===== config.mk =====
export PLATFORM = ihp-sg13g2
export DESIGN_NAME = mem_sweep_bist_flat
export DESIGN_NICKNAME = d
export VERILOG_FILES = /design/src/rtl/mem_sweep_bist_if.sv /design/src/rtl/mem_sweep_bist.sv /design/src/flat_wrapper.sv
export SDC_FILE = /design/constraint.sdc
export NUM_CORES = 1
export LEC_CHECK = 0
export ABC_CLOCK_PERIOD_IN_PS = 5100
export BUFFER_PORTS_ARGS = -buffer_cell sg13g2_buf_2
export CAP_MARGIN = 10
export CORE_MARGIN = 22
export CORE_UTILIZATION = 55
export CTS_CLUSTER_DIAMETER = 150
export CTS_CLUSTER_SIZE = 4
export DETAILED_ROUTE_END_ITERATION = 6
export GPL_TIMING_DRIVEN = 0
export PLACE_DENSITY = 0.85
export SYNTH_ARGS = -nofsm -noshare
export SYNTH_HDL_FRONTEND = slang
export SYNTH_SLANG_ARGS = --single-unit

===== constraint.sdc =====
create_clock -name clk -period 5.1 [get_ports clk]
set_input_delay 0.51 -clock clk [delete_from_list [all_inputs] [get_ports clk]]
set_output_delay 0.51 -clock clk [all_outputs]
set_load 0.02 [all_outputs]

===== src/rtl/mem_sweep_bist_if.sv =====
`default_nettype none
// ============================================================================
// Module      : mem_sweep_bist_if
// Description : CPU data/address bus as seen by the sweep engine (master)
//               and the RAM / bus fabric (slave).
// Revision    : 1.0 - initial release
// ============================================================================
interface mem_sweep_bist_if #(
   parameter int DATA_WIDTH = 8,
   parameter int ADDR_WIDTH = 16
);
   logic                  cpu_pause;
   logic [ADDR_WIDTH-1:0] mem_addr;
   logic [DATA_WIDTH-1:0] mem_wdata;
   logic [DATA_WIDTH-1:0] mem_rdata;
   logic                  mem_we;
   logic                  mem_oe;

   modport master (
      output cpu_pause, mem_addr, mem_wdata, mem_we, mem_oe,
      input  mem_rdata
   );

   modport slave (
      input  cpu_pause, mem_addr, mem_wdata, mem_we, mem_oe,
      output mem_rdata
   );
endinterface
`default_nettype wire


===== src/rtl/mem_sweep_bist.sv =====
`default_nettype none
// ============================================================================
// Module      : mem_sweep_bist
// Description : Write-then-read memory sweep self-test on the CPU bus.
//               Define MEM_SWEEP_ERR_LOG_EN to implement first-error capture.
// Revision    : 1.0 - initial release
// ============================================================================
module mem_sweep_bist #(
   parameter int DATA_WIDTH = 8,
   parameter int ADDR_WIDTH = 16,
   parameter int CNT_WIDTH  = 16
) (
   input  wire logic                  clk,
   input  wire logic                  reset,
   input  wire logic                  start,
   input  wire logic                  abort,
   input  wire logic [1:0]            mode,
   input  wire logic [ADDR_WIDTH-1:0] base_addr,
   input  wire logic [ADDR_WIDTH-1:0] depth,
   mem_sweep_bist_if.master           bus,
   output logic                       busy,
   output logic                       done,
   output logic                       pass,
   output logic [CNT_WIDTH-1:0]       err_count,
   output logic [ADDR_WIDTH-1:0]      first_err_addr,
   output logic [DATA_WIDTH-1:0]      first_err_exp,
   output logic [DATA_WIDTH-1:0]      first_err_act
);

   typedef enum logic [2:0] {
      S_IDLE    = 3'd0,
      S_PAUSE   = 3'd1,
      S_WRITE   = 3'd2,
      S_RD_ADDR = 3'd3,
      S_RD_CMP  = 3'd4,
      S_DONE    = 3'd5
   } state_t;

   state_t                r_state, w_state_nxt;
   logic [1:0]            r_mode, w_mode_nxt;
   logic [ADDR_WIDTH-1:0] r_base, w_base_nxt;
   logic [ADDR_WIDTH-1:0] r_depth, w_depth_nxt;
   logic [ADDR_WIDTH-1:0] r_idx, w_idx_nxt;
   logic [CNT_WIDTH-1:0]  r_err_count, w_err_nxt;
   logic                  w_capture, w_clear_log;
   logic [DATA_WIDTH-1:0] w_exp;
   logic                  w_last;
   logic                  w_active, w_on_bus;

   logic                  r_pause, r_we, r_oe, r_busy, r_done, r_pass;
   logic [ADDR_WIDTH-1:0] r_addr;
   logic [DATA_WIDTH-1:0] r_wdata;

   // Pattern for location i; i is replicated across the data width.
   function automatic logic [DATA_WIDTH-1:0] f_pattern(
      input logic [ADDR_WIDTH-1:0] idx,
      input logic [1:0]            m
   );
      logic [DATA_WIDTH-1:0] rep;
      logic [DATA_WIDTH-1:0] p;
      for (int b = 0; b < DATA_WIDTH; b++) rep[b] = idx[b % ADDR_WIDTH];
      p = '0;
      case (m)
         2'd0: p = ~rep;
         2'd1: p = rep;
         2'd2: for (int b = 0; b < DATA_WIDTH; b++) p[b] = ((b % 2) == 0) ^ idx[0];
         default: p = {{(DATA_WIDTH-1){1'b0}}, 1'b1} << (idx % DATA_WIDTH);
      endcase
      return p;
   endfunction

   always_comb begin
      w_state_nxt = r_state;
      w_mode_nxt  = r_mode;
      w_base_nxt  = r_base;
      w_depth_nxt = r_depth;
      w_idx_nxt   = r_idx;
      w_err_nxt   = r_err_count;
      w_capture   = 1'b0;
      w_clear_log = 1'b0;
      w_exp       = f_pattern(r_idx, r_mode);
      w_last      = (r_idx == r_depth - 1'b1);

      if (abort && r_state != S_IDLE) begin
         w_state_nxt = S_IDLE;
      end else begin
         case (r_state)
            S_IDLE, S_DONE: begin
               if (start && !abort) begin
                  w_mode_nxt  = mode;
                  w_base_nxt  = base_addr;
                  w_depth_nxt = depth;
                  w_idx_nxt   = '0;
                  w_err_nxt   = '0;
                  w_clear_log = 1'b1;
                  w_state_nxt = S_PAUSE;
               end
            end
            S_PAUSE: begin
               w_idx_nxt   = '0;
               w_state_nxt = (r_depth == '0) ? S_DONE : S_WRITE;
            end
            S_WRITE: begin
               if (w_last) begin
                  w_idx_nxt   = '0;
                  w_state_nxt = S_RD_ADDR;
               end else begin
                  w_idx_nxt   = r_idx + 1'b1;
               end
            end
            S_RD_ADDR: w_state_nxt = S_RD_CMP;
            S_RD_CMP: begin
               if (bus.mem_rdata != w_exp) begin
                  if (r_err_count != '1) w_err_nxt = r_err_count + 1'b1;
                  w_capture = (r_err_count == '0);
               end
               if (w_last) begin
                  w_state_nxt = S_DONE;
               end else begin
                  w_idx_nxt   = r_idx + 1'b1;
                  w_state_nxt = S_RD_ADDR;
               end
            end
            default: w_state_nxt = S_IDLE;
         endcase
      end

      w_active = (w_state_nxt == S_PAUSE) || (w_state_nxt == S_WRITE) ||
                 (w_state_nxt == S_RD_ADDR) || (w_state_nxt == S_RD_CMP);
      w_on_bus = (w_state_nxt == S_WRITE) || (w_state_nxt == S_RD_ADDR) ||
                 (w_state_nxt == S_RD_CMP);
   end

   // Bus outputs are computed from the next state so every output is a flop.
   always_ff @(posedge clk or posedge reset) begin
      if (reset) begin
         r_state     <= S_IDLE;
         r_mode      <= '0;
         r_base      <= '0;
         r_depth     <= '0;
         r_idx       <= '0;
         r_err_count <= '0;
         r_pause     <= 1'b0;
         r_busy      <= 1'b0;
         r_we        <= 1'b0;
         r_oe        <= 1'b0;
         r_addr      <= '0;
         r_wdata     <= '0;
         r_done      <= 1'b0;
         r_pass      <= 1'b0;
      end else begin
         r_state     <= w_state_nxt;
         r_mode      <= w_mode_nxt;
         r_base      <= w_base_nxt;
         r_depth     <= w_depth_nxt;
         r_idx       <= w_idx_nxt;
         r_err_count <= w_err_nxt;
         r_pause     <= w_active;
         r_busy      <= w_active;
         r_we        <= (w_state_nxt == S_WRITE);
         r_oe        <= (w_state_nxt == S_RD_ADDR) || (w_state_nxt == S_RD_CMP);
         r_addr      <= w_on_bus ? (w_base_nxt + w_idx_nxt) : '0;
         r_wdata     <= (w_state_nxt == S_WRITE) ? f_pattern(w_idx_nxt, w_mode_nxt) : '0;
         r_done      <= (w_state_nxt == S_DONE);
         r_pass      <= (w_state_nxt == S_DONE) && (w_err_nxt == '0);
      end
   end

`ifdef MEM_SWEEP_ERR_LOG_EN
   logic [ADDR_WIDTH-1:0] r_fe_addr;
   logic [DATA_WIDTH-1:0] r_fe_exp, r_fe_act;

   always_ff @(posedge clk or posedge reset) begin
      if (reset) begin
         r_fe_addr <= '0;
         r_fe_exp  <= '0;
         r_fe_act  <= '0;
      end else if (w_clear_log) begin
         r_fe_addr <= '0;
         r_fe_exp  <= '0;
         r_fe_act  <= '0;
      end else if (w_capture) begin
         r_fe_addr <= r_addr;
         r_fe_exp  <= w_exp;
         r_fe_act  <= bus.mem_rdata;
      end
   end

   assign first_err_addr = r_fe_addr;
   assign first_err_exp  = r_fe_exp;
   assign first_err_act  = r_fe_act;
`else
   assign first_err_addr = '0;
   assign first_err_exp  = '0;
   assign first_err_act  = '0;
`endif

   assign bus.cpu_pause = r_pause;
   assign bus.mem_addr  = r_addr;
   assign bus.mem_wdata = r_wdata;
   assign bus.mem_we    = r_we;
   assign bus.mem_oe    = r_oe;
   assign busy          = r_busy;
   assign done          = r_done;
   assign pass          = r_pass;
   assign err_count     = r_err_count;

endmodule
`default_nettype wire

===== src/flat_wrapper.sv =====
// flat-port wrapper written by rule: the top's interface ports become plain ports
module mem_sweep_bist_flat 
#(
   parameter int DATA_WIDTH = 8,
   parameter int ADDR_WIDTH = 16,
   parameter int CNT_WIDTH  = 16
)
  (clk, reset, start, abort, mode, base_addr, depth, busy, done, pass, err_count, first_err_addr, first_err_exp, first_err_act, bus_cpu_pause, bus_mem_addr, bus_mem_wdata, bus_mem_we, bus_mem_oe, bus_mem_rdata);
  mem_sweep_bist_if #(.DATA_WIDTH(DATA_WIDTH), .ADDR_WIDTH(ADDR_WIDTH)) bus_i ();
  input  wire logic clk;
  input  wire logic reset;
  input  wire logic start;
  input  wire logic abort;
  input  wire logic [1:0] mode;
  input  wire logic [ADDR_WIDTH-1:0] base_addr;
  input  wire logic [ADDR_WIDTH-1:0] depth;
  output logic busy;
  output logic done;
  output logic pass;
  output logic [CNT_WIDTH-1:0] err_count;
  output logic [ADDR_WIDTH-1:0] first_err_addr;
  output logic [DATA_WIDTH-1:0] first_err_exp;
  output logic [DATA_WIDTH-1:0] first_err_act;
  output wire logic [$bits(bus_i.cpu_pause)-1:0] bus_cpu_pause;
  output wire logic [$bits(bus_i.mem_addr)-1:0] bus_mem_addr;
  output wire logic [$bits(bus_i.mem_wdata)-1:0] bus_mem_wdata;
  output wire logic [$bits(bus_i.mem_we)-1:0] bus_mem_we;
  output wire logic [$bits(bus_i.mem_oe)-1:0] bus_mem_oe;
  input wire logic [$bits(bus_i.mem_rdata)-1:0] bus_mem_rdata;
  assign bus_cpu_pause = bus_i.cpu_pause;
  assign bus_mem_addr = bus_i.mem_addr;
  assign bus_mem_wdata = bus_i.mem_wdata;
  assign bus_mem_we = bus_i.mem_we;
  assign bus_mem_oe = bus_i.mem_oe;
  assign bus_i.mem_rdata = bus_mem_rdata;
  mem_sweep_bist #(.DATA_WIDTH(DATA_WIDTH), .ADDR_WIDTH(ADDR_WIDTH), .CNT_WIDTH(CNT_WIDTH)) u_core (.clk(clk), .reset(reset), .start(start), .abort(abort), .mode(mode), .base_addr(base_addr), .depth(depth), .bus(bus_i), .busy(busy), .done(done), .pass(pass), .err_count(err_count), .first_err_addr(first_err_addr), .first_err_exp(first_err_exp), .first_err_act(first_err_act));
endmodule

== After elaboration in Yosys (flattened, before gate mapping) ==
Index checks and enable logic that the tools add are counted.
Operators by class
  bitwise operators: 5
  reduce and logical (&&, ||, !) cells: 18
  add/subtract/negate cells: 4
  muxes and demuxes: 26
  eq/ne operators: 17
  shift operators: 2
Operators with widths (count)
  $mux 16: 12
  $pmux 16 s4: 1
  $pmux 8 s3: 2
  $add 16x1->16 const B: 2
  $logic_not 16->1: 2
  $pmux 16 s2: 1
  $add 16x16->16: 1
  $eq 16x16->1: 1
  $ne 16x16->1 const B: 1
  $not 8->8: 2
  $shl 1x3->8 const A: 2
  $sub 16x1->16 const B: 1
  $mux 3: 5
  $pmux 3 s5: 1
  $eq 3x2->1 const B: 4
  $eq 3x3->1 const B: 4
  $mux 8: 1
  $ne 8x8->1: 1
  $eq 3x1->1 const B: 2
  $logic_or 1x1->1: 6
  $mux 2: 3
  $eq 2x1->1 const B: 2
  $eq 2x2->1 const B: 2
  $logic_not 2->1: 2
  7 further kinds: 11
Storage, ports and cells
  flip-flop bits (word level): 98
  input port bits: 46

== Logic depth before layout (Yosys ltp) ==
Gate-level depths: netlist of run 1.
  depth in word-level cells: 9
  gate-level depth with buffers: 23
  mapped depth without buffers: 18

== Worst setup path before layout of run 1 ==
No wires, ideal clock.
  path kind: flip-flop to flip-flop
  start point: register u_core.r_depth[1]
  end point: register u_core.r_addr[15], in the netlist u_core.bus.mem_addr[15]
  slack: 2023 ps
  arrival: 2942 ps
  buffers on the path: 5
  period minus slack after synthesis: 3077 ps
  cell stages (with the launch flop): 23
  cell sequence: dfrbpq_1 > buf_8 > nor4_2 > nand4_1 > or3_1 > a221oi_1 > and4_1 > buf_4 > buf_8 > a21oi_1 > a221oi_1 > buf_1 > a22oi_1 > a221oi_1 > o21ai_1 > o21ai_1 > buf_4 > a21oi_1 > nor3_2 > and4_1 > nor4_2 > nor2b_1 > nor4_2
Between the ends
  longest elaborated chain between the ends: 9
  elaborated cells between the ends (all ways): 19
  classes of those cells: add/sub (2); eq/ne (4); mux (10); reduce/logical (3)
RTL lines
  start, declared: RTL line mem_sweep_bist.sv:42  | logic [ADDR_WIDTH-1:0] r_depth, w_depth_nxt;
  start signal, assigned: RTL line mem_sweep_bist.sv:155  | r_depth <= w_depth_nxt;
  branches (longest 8 deep; another with $sub 16x1->16)
  $mux 16 *: RTL line mem_sweep_bist.sv:162  | r_addr <= w_on_bus ? (w_base_nxt + w_idx_nxt) : '0;
  end signal, assigned: RTL line mem_sweep_bist.sv:162
  end, declared: RTL line mem_sweep_bist.sv:51  | logic [ADDR_WIDTH-1:0] r_addr;
Mark *: on every way between the ends.
A chain may end at the register's enable or synchronous reset.

== Worst setup path in the final report of run 1 ==
Ends and elaborated chain as after synthesis.

==> metrics.md, run 1 <==
| Metric | Value |
|---|---|
| Hold_buf cts | `0` |
| CTS sink count | `98` |
| Antenna violations before repair | `0` |
| Slowest CP cell | `nand4_1` |
| # H-tree levels | `4` |
| Tmin final | `3.944 ns` |
| Syn Std Cell Area | `between 10,000 and 15,000 sq um` |
| Post-route setup slack | `about 1.2 ns` |
| Post-CTS resize count | `0` |
| Setup bufs post-CTS | `0` |
| Sequential-to-total area share from yosys stat | `0.3927` |
| Leak | `563.1 nW` |
| Die area | `37,290 sq um` |
| DR vias/cell | `6.159` |
| Clk_skew | `0.01790 ns` |
| Die width | `193.1 um` |
| Max Slew Vio Count | `0` |
| WP data required | `5.28 ns` |
| Final setup viols | `0` |
| Max-capacitance violation count | `0` |
| Kind of critical path | `flop to flop` |
| Fmax achieved | `253.6 MHz` |
| Synthesized area per cell | `14.70 sq um` |
| Synth unique cells | `40` |
| Initial core utilization | `0.5574` |
| Slew margin rel. | `0.7922` |
| Hold/Removal Path Class | `flop to flop` |
| Clock Latency Late Sink | `~0.31 ns` |
| DRC Markers | `0` |
| Pre-CTS setup slack | `1.273 ns` |
| Global-route usage over all layers | `0.09477` |
| Ports | `124` |
| Total number of vias | `6,319` |
| R2R setup slack | `1.16 ns` |
| Worst Path Arrival | `4.12 ns` |
| CTS buffer count | `17` |
| Final worst-path cycle share | `0.7733` |
| CP delay by family, top | `simple AND/OR/NAND/NOR gates` |
| DRT Pass-1 Iters | `5` |
| Failing checks | `max-fanout violations` |
| Clock tree buffer depth | `2` |
| Post-route ant nets | `0` |
| Wire length per cell | `around 26 um` |
| VDD IR max | `6.735 mV` |
| Fin. Hold Viols | `0` |
| Num tapcells | `0` |
| Area Overhead vs Synth | `17.76%` |
| Startpoint types | `flop` |
| Hold Slack | `0.3411 ns` |
| Core Area | `21,940 sq um` |
| Setup Total Neg Slack | `0 ns` |
| DP HPWL | `20.46 mm` |
| Status | `finished with violations` |
| # port buffers | `90` |
| Clock slew at reported path FFs | `0.03 ns` |
| Tot Pwr | `0.002812 W` |
| TritonCTS clock tree | `built` |
| DR iter-0 viols | `roughly 440` |
| Ant. Diodes | `0` |
| YS warnings | `1` |
| Fill cell count | `1,104` |
| Largest net degree at the start of global routing | `17` |
| CP Buf/Inv Count | `6` |
| Die Span Y | `193.1 um` |
| First-pass GRT wire length | `40.22 mm` |
| Pins over their fanout limit | `1` |
| RePlAce Congestion | `0.5235` |
| Vias in the first global route | `~6,200` |
| PwrDens | `195.3 nW/um^2` |
| Detailed Route WL | `26.38 mm` |
| Crit. End Element | `flop` |
| Synth Instances | `832` |
| Global route total overflow | `0` |
| CP Max Fanout | `8` |
| Measured slew at the worst slew-check pin | `about 0.52 ns` |
| RSZ-0062 raised after global routing | `false` |
| Nets | `1,060` |
| Cell Rows | `39` |
| Crit-path cells | `buf_8 -> nor4_2 -> nand4_1 -> or3_1 -> a221oi_1 -> and4_1 -> buf_4 -> buf_8 -> buf_1 -> a21oi_1 -> a221oi_1 -> buf_1 -> a22oi_1 -> a221oi_1 -> o21ai_1 -> o21ai_1 -> buf_4 -> a21oi_1 -> nor3_2 -> and4_1 -> nor4_2 -> nor2b_1 -> nor4_2` |
| CTS root buffer | `buf_8` |
| Max stage delay on crit path | `0.37 ns` |
| Fraction of layout cells with a size suffix above 1 | `0.1540` |
| #FFs+latches synth | `98` |
[worst reg2reg max path, stage delays in order, from the launching register on]
cell	delay [ns]
dfrbpq_1	0.18
buf_8	0.09
nor4_2	0.29
nand4_1	0.37
or3_1	0.22
a221oi_1	0.17
and4_1	0.20
buf_4	0.11
buf_8	0.08
buf_1	0.15
a21oi_1	0.12
a221oi_1	0.22
buf_1	0.20
a22oi_1	0.12
a221oi_1	0.16
o21ai_1	0.17
o21ai_1	0.13
buf_4	0.14
a21oi_1	0.05
nor3_2	0.16
and4_1	0.21
nor4_2	0.07
nor2b_1	0.09
nor4_2	0.12
[layout make-up]
class | count | area, sq um | area share
Buffer | 96 | 967.1 | 0.06716
Clock buffer | 17 | 749.3 | 0.05204
Clock inverter | 14 | 76.20 | 0.005292
Inverter | 46 | 252.2 | 0.01752
Multi-Input combinational cell | 591 | 6200 | 0.4306
Sequential cell | 98 | 4801 | 0.3334
Tie cell | 32 | 232.2 | 0.01613
Timing Repair Buffer | 132 | 1121 | 0.07787
[final timing paths]
check,startpoint,to,depth (start not counted)
max in group asynchronous,reset,u_core.bus.mem_addr[15]$_DFF_PP0_,5
max,u_core.r_depth[1]$_DFFE_PP0P_,u_core.bus.mem_addr[15]$_DFF_PP0_,23
min in group asynchronous,reset,u_core.bus.mem_we$_DFF_PP0_,3
max reg2reg,u_core.r_depth[1]$_DFFE_PP0P_,u_core.bus.mem_addr[15]$_DFF_PP0_,23
min,u_core.r_base[5]$_DFF_PP0_,u_core.r_base[5]$_DFF_PP0_,1
min reg2reg,u_core.r_base[5]$_DFF_PP0_,u_core.r_base[5]$_DFF_PP0_,1
[cells in the mapped netlist (all sizes together)]
library cell | number | area [sq um]
nand3 | 24 | 217.7
buf | 96 | 967.1
a21o | 23 | 292.1
nand4 | 6 | 65.32
or3 | 6 | 78.02
a21oi | 58 | 553.4
a221oi | 12 | 174.2
dfrbpq | 98 | 4801
nand2b | 25 | 226.8
or4 | 6 | 90.72
mux2 | 32 | 593.3
nor2b | 14 | 127.0
and4 | 6 | 87.09
o21ai | 83 | 753.0
inv | 46 | 252.2
nor3 | 21 | 205.0
xor2 | 15 | 217.7
xnor2 | 44 | 638.7
nand2 | 67 | 497.1
and3 | 5 | 63.50
or2 | 7 | 68.95
nand3b | 4 | 50.80
and2 | 27 | 244.9
a22oi | 23 | 249.5
tielo | 1 | 7.258
nor2 | 65 | 475.4
nor4 | 18 | 228.6
[where the power goes]
part           internal [W]  total (W)  switching [W]
sequential          0.00122    0.00127      0.0000473
combinational      0.000358   0.000822       0.000464
clock              0.000478   0.000718       0.000239
total               0.00206    0.00281       0.000750
[placed cells by master (no fill, tap or decap), types with 2 or more instances in the layout]
cell type / instances
buf_1: 115
dfrbpq_1: 98
buf_2: 91
o21ai_1: 83
nor2_1: 64
nand2_1: 64
inv_1: 59
a21oi_1: 53
xnor2_1: 44
tielo: 32
and2_1: 27
nand2b_1: 25
mux2_1: 25
nand3_1: 24
a22oi_1: 23
a21o_1: 23
nor3_1: 19
buf_16: 16
xor2_1: 15
nor4_1: 15
nor2b_1: 14
buf_8: 13
a221oi_1: 12
buf_4: 10
mux2_2: 7
and4_1: 6
nand4_1: 6
or3_1: 5
and3_1: 5
a21oi_2: 5
nand3b_1: 4
or2_1: 4
or4_1: 4
nor4_2: 3
or2_2: 3
nand2_2: 3
or4_2: 2
nor3_2: 2
[sequential cells by signal (all words and copies together), names as in the netlist, 2 cells and up]
register and flops:
u_core.bus.mem_addr 16, u_core.err_count 16, u_core.r_base 16, u_core.r_depth 16, u_core.r_idx 16, u_core.bus.mem_wdata 8, u_core.r_state 3, u_core.r_mode 2
[through the flow]
step,cell area (sq um),std cells,util
after detailed placement,13570,995,0.6188
after floorplan,12450,863,-
after CTS,14400,1026,0.6564
after global placement,13270,953,0.6049
after global routing,14400,1026,0.6564
final,14400,1026,0.6564
[cells by family (layout without fill, tap and decap cells)]
| group | count (synthesis) | after routing | synth area share |
|---|---|---|---|
| buf+inv | 142 | 305 | 0.09973 |
| flops | 98 | 98 | 0.3927 |
| simple gates | 301 | 301 | 0.2230 |
| compound gates | 199 | 199 | 0.1654 |
| mux | 32 | 32 | 0.04853 |
| other cells | 1 | 32 | 0.0005936 |
| xor+xnor | 59 | 59 | 0.07005 |
[per-layer routing]
layer   wire length [um]  up-vias  GRT usage
Metal5                28        -          0
Metal3             11970      213     0.1531
Metal4              1109        3  0.0007322
Metal1                 -     3227          -
Metal2             13280     2876     0.2347
(Power assumes the default switching activity.)
==> run 2, diff against run 1 <==
--- a/config.mk
+++ b/config.mk
@@ -5,16 +5,16 @@
 export SDC_FILE = /design/constraint.sdc
 export NUM_CORES = 1
 export LEC_CHECK = 0
-export ABC_CLOCK_PERIOD_IN_PS = 5100
+export ABC_CLOCK_PERIOD_IN_PS = 3500
 export BUFFER_PORTS_ARGS = -buffer_cell sg13g2_buf_2
 export CAP_MARGIN = 10
 export CORE_MARGIN = 22
-export CORE_UTILIZATION = 55
+export CORE_UTILIZATION = 52
 export CTS_CLUSTER_DIAMETER = 150
 export CTS_CLUSTER_SIZE = 4
 export DETAILED_ROUTE_END_ITERATION = 6
 export GPL_TIMING_DRIVEN = 0
-export PLACE_DENSITY = 0.85
+export PLACE_DENSITY = 0.84
 export SYNTH_ARGS = -nofsm -noshare
 export SYNTH_HDL_FRONTEND = slang
 export SYNTH_SLANG_ARGS = --single-unit
==> constraint.sdc (replaced) <==
create_clock -name clk -period 3.5 [get_ports clk]
set_input_delay 0.35 -clock clk [delete_from_list [all_inputs] [get_ports clk]]
set_output_delay 0.35 -clock clk [all_outputs]
set_load 0.02 [all_outputs]
==> run 2 against run 1 <==
The flow still finishes with violations (max-fanout violations). Critical path depth is the same. Sequential power grew 46%. Cell area grew 0.82%. Wire length shrank 1.3%. Die area grew 4.4%. Sequential cell count is the same. First-iteration DRC count shrank 6.8%. Largest cell class unchanged. Register-to-register slack lost 1.0 ns. Clock power grew 45%. Sequential share of layout area shrank 0.27 points. Largest power group unchanged. Utilization shrank 2.9 points. Via count shrank 0.95%.
==> metrics.md, run 2 (same netlist as run 1, synthesis figures left out) <==
| Metric | Value |
|---|---|
| Status | `finished with violations` |
| Failing checks | `max-fanout violations` |
| Pins over their fanout limit | `1` |
| DRT Pass-1 Iters | `5` |
| Final worst-path cycle share | `0.9570` |
| WHS Path Cells | `3` |
| Startpoint types | `flop` |
| Part of the power in registers | `0.454` |
| Fraction of layout cells with a size suffix above 1 | `0.1620` |
| CTS root buffer | `buf_8` |
| Vias in the first global route | `6,022` |
| Kind of critical path | `flop to flop` |
| Comb power frac | `0.292` |
| DP HPWL | `20.63 mm` |
| CP Max Fanout | `8` |
| Slowest CP cell | `nor4_2` |
| Multi-input logic area | `6225 sq um` |
| Slew margin rel. | `0.8365` |
| FF-to-FF Start | `u_core.r_depth[1]$_DFFE_PP0P_` |
| Ports | `124` |
| R2R setup slack | `0.15 ns` |
| Clock Latency Late Sink | `0.31 ns` |
| Die area | `38,940 sq um` |
| Die Span Y | `197.3 um` |
| Total number of vias | `6,259` |
| Max-capacitance violation count | `0` |
| PwrDens | `281.8 nW/um^2` |
| Crit. End Element | `flop` |
| Most common cell after layout, fill and taps aside | `buf_1` |
| RePlAce Congestion | `0.5497` |
| Initial core utilization | `0.5281` |
| CP Launch Point | `u_core.r_depth[1]$_DFFE_PP0P_` |
| Fmax achieved | `between 200 and 300 MHz` |
| Detailed Route WL | `26.03 mm` |
| # port buffers | `90` |
| Hold_buf cts | `0` |
| Design Area, Final | `14,520 sq um` |
| CTS buffer count | `17` |
| Fin util | `0.6270` |
| # H-tree levels | `4` |
| Cell Rows | `40` |
| Measured slew at the worst slew-check pin | `0.4100 ns` |
| Worst Path Arrival | `3.50 ns` |
| Clk pwr share | `0.254` |
| Nets | `1,071` |
| Placement Cell Area | `13,600 sq um` |
| Ant. Diodes | `0` |
| Clock tree buffer depth | `2` |
| Largest net degree at the start of global routing | `17` |
| Internal | `0.003009 W` |
| Most frequent cells in the layout | `120 x buf_1, 98 x dfrbpq_1, 97 x buf_2` |
| Clock slew at reported path FFs | `0.03 ns` |
| Max stage delay on crit path | `between 0.2 and 0.25 ns` |
| Fin cells | `1,037` |
| Final setup viols | `0` |
| Area Overhead vs Synth | `18.73%` |
| Worst Hold End | `u_core.r_depth[10]$_DFFE_PP0P_` |
| Setup Total Neg Slack | `0 ns` |
| Clk_skew | `approximately 0.014 ns` |
| Switching Fraction | `0.2642` |
| FF-to-FF End | `u_core.bus.mem_addr[15]$_DFF_PP0_` |
| DR vias/cell | `6.036` |
| Net Sw Power | `0.001081 W` |
| Min-delay src | `depth[10]` |
| VDD IR max | `approximately 5.3 mV` |
| Die width | `197.3 um` |
| Antenna violations before repair | `0` |
| DP Cell Count | `998` |
| Global route total overflow | `0` |
| DR iter-0 viols | `412` |
| Reg area | `4801 sq um` |
| WP data required | `3.65 ns` |
| Core Area | `about 23,000 sq um` |
| Num tapcells | `0` |
| Leak | `approximately 630 nW` |
| First-pass GRT wire length | `39.64 mm` |
| CTS sink count | `98` |
| Fill cell count | `1,220` |
| Post-route ant nets | `0` |
| TritonCTS clock tree | `built` |
| Tmin final | `3.350 ns` |
| Fin. Hold Viols | `0` |
| Cells on worst reg2reg path | `23` |
| Max Slew Vio Count | `0` |
| Wire length per cell | `25.10 um` |
| DRC Markers | `0` |
| Global-route usage over all layers | `0.08887` |
| Crit-path cells | `buf_8 -> nor4_2 -> nand4_1 -> or3_1 -> a221oi_1 -> and4_1 -> buf_4 -> buf_8 -> buf_2 -> a21oi_1 -> a221oi_1 -> buf_2 -> a22oi_1 -> a221oi_1 -> o21ai_1 -> o21ai_1 -> buf_4 -> a21oi_1 -> nor3_2 -> and4_1 -> nor4_2 -> nor2b_1 -> nor4_2` |
| Hold/Removal Path Class | `primary input to flop` |
run 2: stage by stage:
stage | total power [W] | worst slack, ns | hold WS [ns]
final | 0.004091 | 0.1504 | 0.2196
after global routing | 0.004279 | -0.02859 | 0.2160
after CTS | 0.004089 | 0.04971 | 0.1986
after detailed placement | 0.003029 | -0.2954 | 0.3324
after global placement | 0.002985 | -0.1360 | 0.3298
after floorplan | 0.002750 | 0.4230 | 0.3087
run 2: worst max-delay path by stage:
stage	to	slack (ns)
6_report	u_core.bus.mem_addr[15]$_DFF_PP0_	0.15
5_1_grt	u_core.bus.mem_addr[15]$_DFF_PP0_	-0.03
4_1_cts	u_core.bus.mem_addr[15]$_DFF_PP0_	0.05
3_5_place_dp	u_core.bus.mem_addr[15]$_DFF_PP0_	-0.30
3_3_place_gp	u_core.bus.mem_addr[15]$_DFF_PP0_	-0.14
2_1_floorplan	u_core.bus.mem_addr[15]$_DFF_PP0_	0.42
run 2: power groups by stage:
stage / registers [W] / logic [W] / clock network, W
floorplan: 0.00188 / 0.000869 / 0
global placement: 0.00187 / 0.00111 / 0
detailed placement: 0.00187 / 0.00116 / 0
CTS: 0.00185 / 0.00117 / 0.00106
global route: 0.00187 / 0.00131 / 0.00110
finish: 0.00186 / 0.00120 / 0.00104
run 2: layer usage:
layer   global-route usage  routed length [um]  up-vias
Metal1                   -                   -     3254
Metal2              0.2196               13270     2810
Metal3              0.1431               11770      195
Metal4            0.001149                 980        0
Metal5                   0                   0        -
run 2: final cells by class:
cell class | instances | area share
clock inverters | 14 | 0.005249
flip-flops and latches | 98 | 0.3307
multi-input cells | 591 | 0.4288
plain buffers | 95 | 0.06637
clock buffers | 17 | 0.05162
inverters | 46 | 0.01750
tie cells | 32 | 0.01600
repair buffers | 144 | 0.08374
run 2: repair_timing:
action,in CTS,in global routing
resized for setup,2,7
setup buffers,4,5
pin swaps,2,5
gates cloned,0,0
setup endpoints to repair,6,5
run 2: worst max-delay path: cells and delay by family, from the launching register on:
family	cells	cell delay, ns
buf+inv	6	0.67
compound gates	8	0.94
flops	1	0.18
simple gates	9	1.40
==> run 3, diff against run 2 <==
--- a/config.mk
+++ b/config.mk
@@ -8,9 +8,10 @@
 export ABC_CLOCK_PERIOD_IN_PS = 3500
 export BUFFER_PORTS_ARGS = -buffer_cell sg13g2_buf_2
 export CAP_MARGIN = 10
+export CORE_ASPECT_RATIO = 1.1
 export CORE_MARGIN = 22
 export CORE_UTILIZATION = 52
-export CTS_CLUSTER_DIAMETER = 150
+export CTS_CLUSTER_DIAMETER = 60
 export CTS_CLUSTER_SIZE = 4
 export DETAILED_ROUTE_END_ITERATION = 6
 export GPL_TIMING_DRIVEN = 0
==> run 3 against run 2 <==
The flow still finishes with violations (max-fanout violations). Sequential cell count is the same. Wire length rose by 1.3%. Via count increased by 2.0%. Worst setup slack improved by 0.022 ns. Die area is essentially flat. Sequential power is essentially flat. Clock skew decreased by 0.0043 ns. Maximum frequency grew 0.67%. Largest power group unchanged.
==> metrics.md, run 3 (same netlist as run 1, synthesis figures left out) <==
| Metric | Value |
|---|---|
| Ant. Diodes | `0` |
| Fin util | `0.6328` |
| CTS sink count | `98` |
| Crit. End Element | `flop` |
| Post-route ant nets | `0` |
| Most frequent cells in the layout | `129 x buf_1, 98 x buf_2, 98 x dfrbpq_1` |
| Final worst-path cycle share | `0.9506` |
| RSZ-0062 raised after global routing | `true` |
| R2R setup slack | `~0.17 ns` |
| Antenna violations before repair | `0` |
| DR vias/cell | `6.093` |
| Detailed Route WL | `approximately 26 mm` |
| Global route total overflow | `0` |
| VDD IR max | `about 5.4 mV` |
| Fill cell count | `1,203` |
| Min-delay src | `depth[9]` |
| Clock Latency Late Sink | `roughly 0.3 ns` |
| Measured slew at the worst slew-check pin | `0.4471 ns` |
| Fin. Hold Viols | `0` |
| CP Launch Point | `u_core.r_depth[1]$_DFFE_PP0P_` |
| Tot Pwr | `about 0.004 W` |
| Vias in the first global route | `around 6,000` |
| Ports | `124` |
| Cells on worst reg2reg path | `25` |
| Die width | `190.2 um` |
| Largest net degree at the start of global routing | `17` |
| Failing checks | `max-fanout violations` |
| Slew margin rel. | `0.8217` |
| Most common cell after layout, fill and taps aside | `buf_1` |
| Pins over their fanout limit | `1` |
| Initial core utilization | `0.5278` |
| Total number of vias | `6,385` |
| Part of the power in registers | `0.450` |
| CTS root buffer | `buf_8` |
| Area Overhead vs Synth | `19.90%` |
| Multi-input logic area | `6261 sq um` |
| PwrDens | `280.7 nW/um^2` |
| Kind of critical path | `flop to flop` |
| Leak | `623.3 nW` |
| # port buffers | `90` |
| Setup Total Neg Slack | `0 ns` |
| Global-route usage over all layers | `0.09016` |
| WHS Path Cells | `3` |
| Net Sw Power | `0.001098 W` |
| Cell Rows | `42` |
| Die area | `38,960 sq um` |
| DRT Pass-1 Iters | `5` |
| Comb power frac | `0.295` |
| # H-tree levels | `4` |
| DRC Markers | `0` |
| RePlAce Congestion | `approximately 0.56` |
| DP HPWL | `20.71 mm` |
| DR iter-0 viols | `494` |
| Reg area | `~4800 sq um` |
| FF-to-FF End | `u_core.bus.mem_addr[15]$_DFF_PP0_` |
| Nets | `~1,100` |
| FF-to-FF Start | `u_core.r_depth[1]$_DFFE_PP0P_` |
| Clk pwr share | `0.254` |
| Fmax achieved | `300.6 MHz` |
| Wire length per cell | `25.17 um` |
| Hold/Removal Path Class | `primary input to flop` |
| TritonCTS clock tree | `built` |
| Final setup viols | `0` |
| Clk_skew | `0.009995 ns` |
| Internal | `between 0.003 and 0.004 W` |
| First-pass GRT wire length | `40.22 mm` |
| Die Span Y | `roughly 200 um` |
| Tmin final | `3.327 ns` |
| CTS buffer count | `17` |
| Pre-CTS setup slack | `-0.3198 ns` |
| Worst Path Arrival | `3.49 ns` |
| Status | `finished with violations` |
| Startpoint types | `flop` |
| Post-route setup slack | `0.1728 ns` |
| Max Slew Vio Count | `0` |
| Crit path to | `u_core.bus.mem_addr[15]$_DFF_PP0_` |
| CP Max Fanout | `8` |
| Clock tree buffer depth | `2` |
| Clock slew at reported path FFs | `approximately 0.030 ns` |
| Fraction of layout cells with a size suffix above 1 | `0.1670` |
| Switching Fraction | `0.2668` |
| Core Area | `23,170 sq um` |
| Num tapcells | `0` |
| Max-capacitance violation count | `0` |
| WP data required | `3.67 ns` |
run 3: changes by cell type in the layout (fill, tap and decap cells not counted), moves of 2 or more:
cell,change
buf_8,+2
nor4_2,+2
nor4_1,-2
buf_1,+9
run 3: final cells by class:
type / count / share of cell area
multi-input combinational: 591 / 0.4271
clock buffer: 17 / 0.05111
timing repair buffer: 155 / 0.08960
inverter: 46 / 0.01733
buffer: 95 / 0.06634
clock inverter: 14 / 0.005198
sequential: 98 / 0.3275
tie: 32 / 0.01584
run 3: timing repair:
item,4_1_cts,5_1_grt
setup buffers,5,16
resized for setup,2,15
hold buffers,0,0
endpoints found under the setup margin,5,5
pin swaps,2,17
run 3: per-stage QoR:
stage / hold slack [ns] / instance area (sq um) / instances
2_1_floorplan: 0.3087 / 12450 / 863
3_3_place_gp: 0.3255 / 13270 / 953
3_5_place_dp: 0.3216 / 13590 / 997
4_1_cts: 0.2052 / 14450 / 1033
5_1_grt: 0.2064 / 14660 / 1048
6_report: 0.2149 / 14660 / 1048
run 3: worst max-delay path: stages, from the launching register on:
cell and delay (ns):
dfrbpq_1 0.18, buf_8 0.08, nor4_2 0.13, buf_2 0.12, nand4_1 0.14, or3_1 0.18, a221oi_1 0.19, and4_1 0.22
buf_8 0.09, buf_8 0.07, buf_8 0.07, a21oi_1 0.06, a221oi_1 0.17, buf_2 0.15, a22oi_1 0.08, a221oi_1 0.17
o21ai_1 0.11, o21ai_1 0.12, buf_4 0.13, a21oi_1 0.05, nor3_2 0.15, and4_1 0.19, nor4_2 0.05, buf_2 0.10
nor2b_2 0.10, nor4_2 0.08
run 3: metal layers:
metal,part of all wire,routed length (um),up-vias,GRT usage
Metal1,-,-,3274,-
Metal2,0.53,13900,2862,0.2344
Metal3,0.42,11160,240,0.1359
Metal4,0.048,1271,9,0.001614
Metal5,0.0017,46,-,0
run 3: worst min path at each step:
stage                                                end  slack [ns]
final                      u_core.r_depth[9]$_DFFE_PP0P_        0.21
after detailed placement  u_core.err_count[15]$_DFF_PP0_        0.32
after global routing       u_core.r_depth[9]$_DFFE_PP0P_        0.21
after floorplan               u_core.r_base[4]$_DFF_PP0_        0.31
after CTS                  u_core.r_depth[9]$_DFFE_PP0P_        0.21
after global placement        u_core.r_base[4]$_DFF_PP0_        0.33
run 3: power groups by stage:
| stage | combinational, W | clock [W] | sequential, W |
|---|---|---|---|
| 2_1_floorplan | 0.000869 | 0 | 0.00188 |
| 3_3_place_gp | 0.00112 | 0 | 0.00187 |
| 3_5_place_dp | 0.00117 | 0 | 0.00187 |
| 4_1_cts | 0.00118 | 0.00106 | 0.00185 |
| 5_1_grt | 0.00133 | 0.00111 | 0.00187 |
| 6_report | 0.00122 | 0.00105 | 0.00185 |
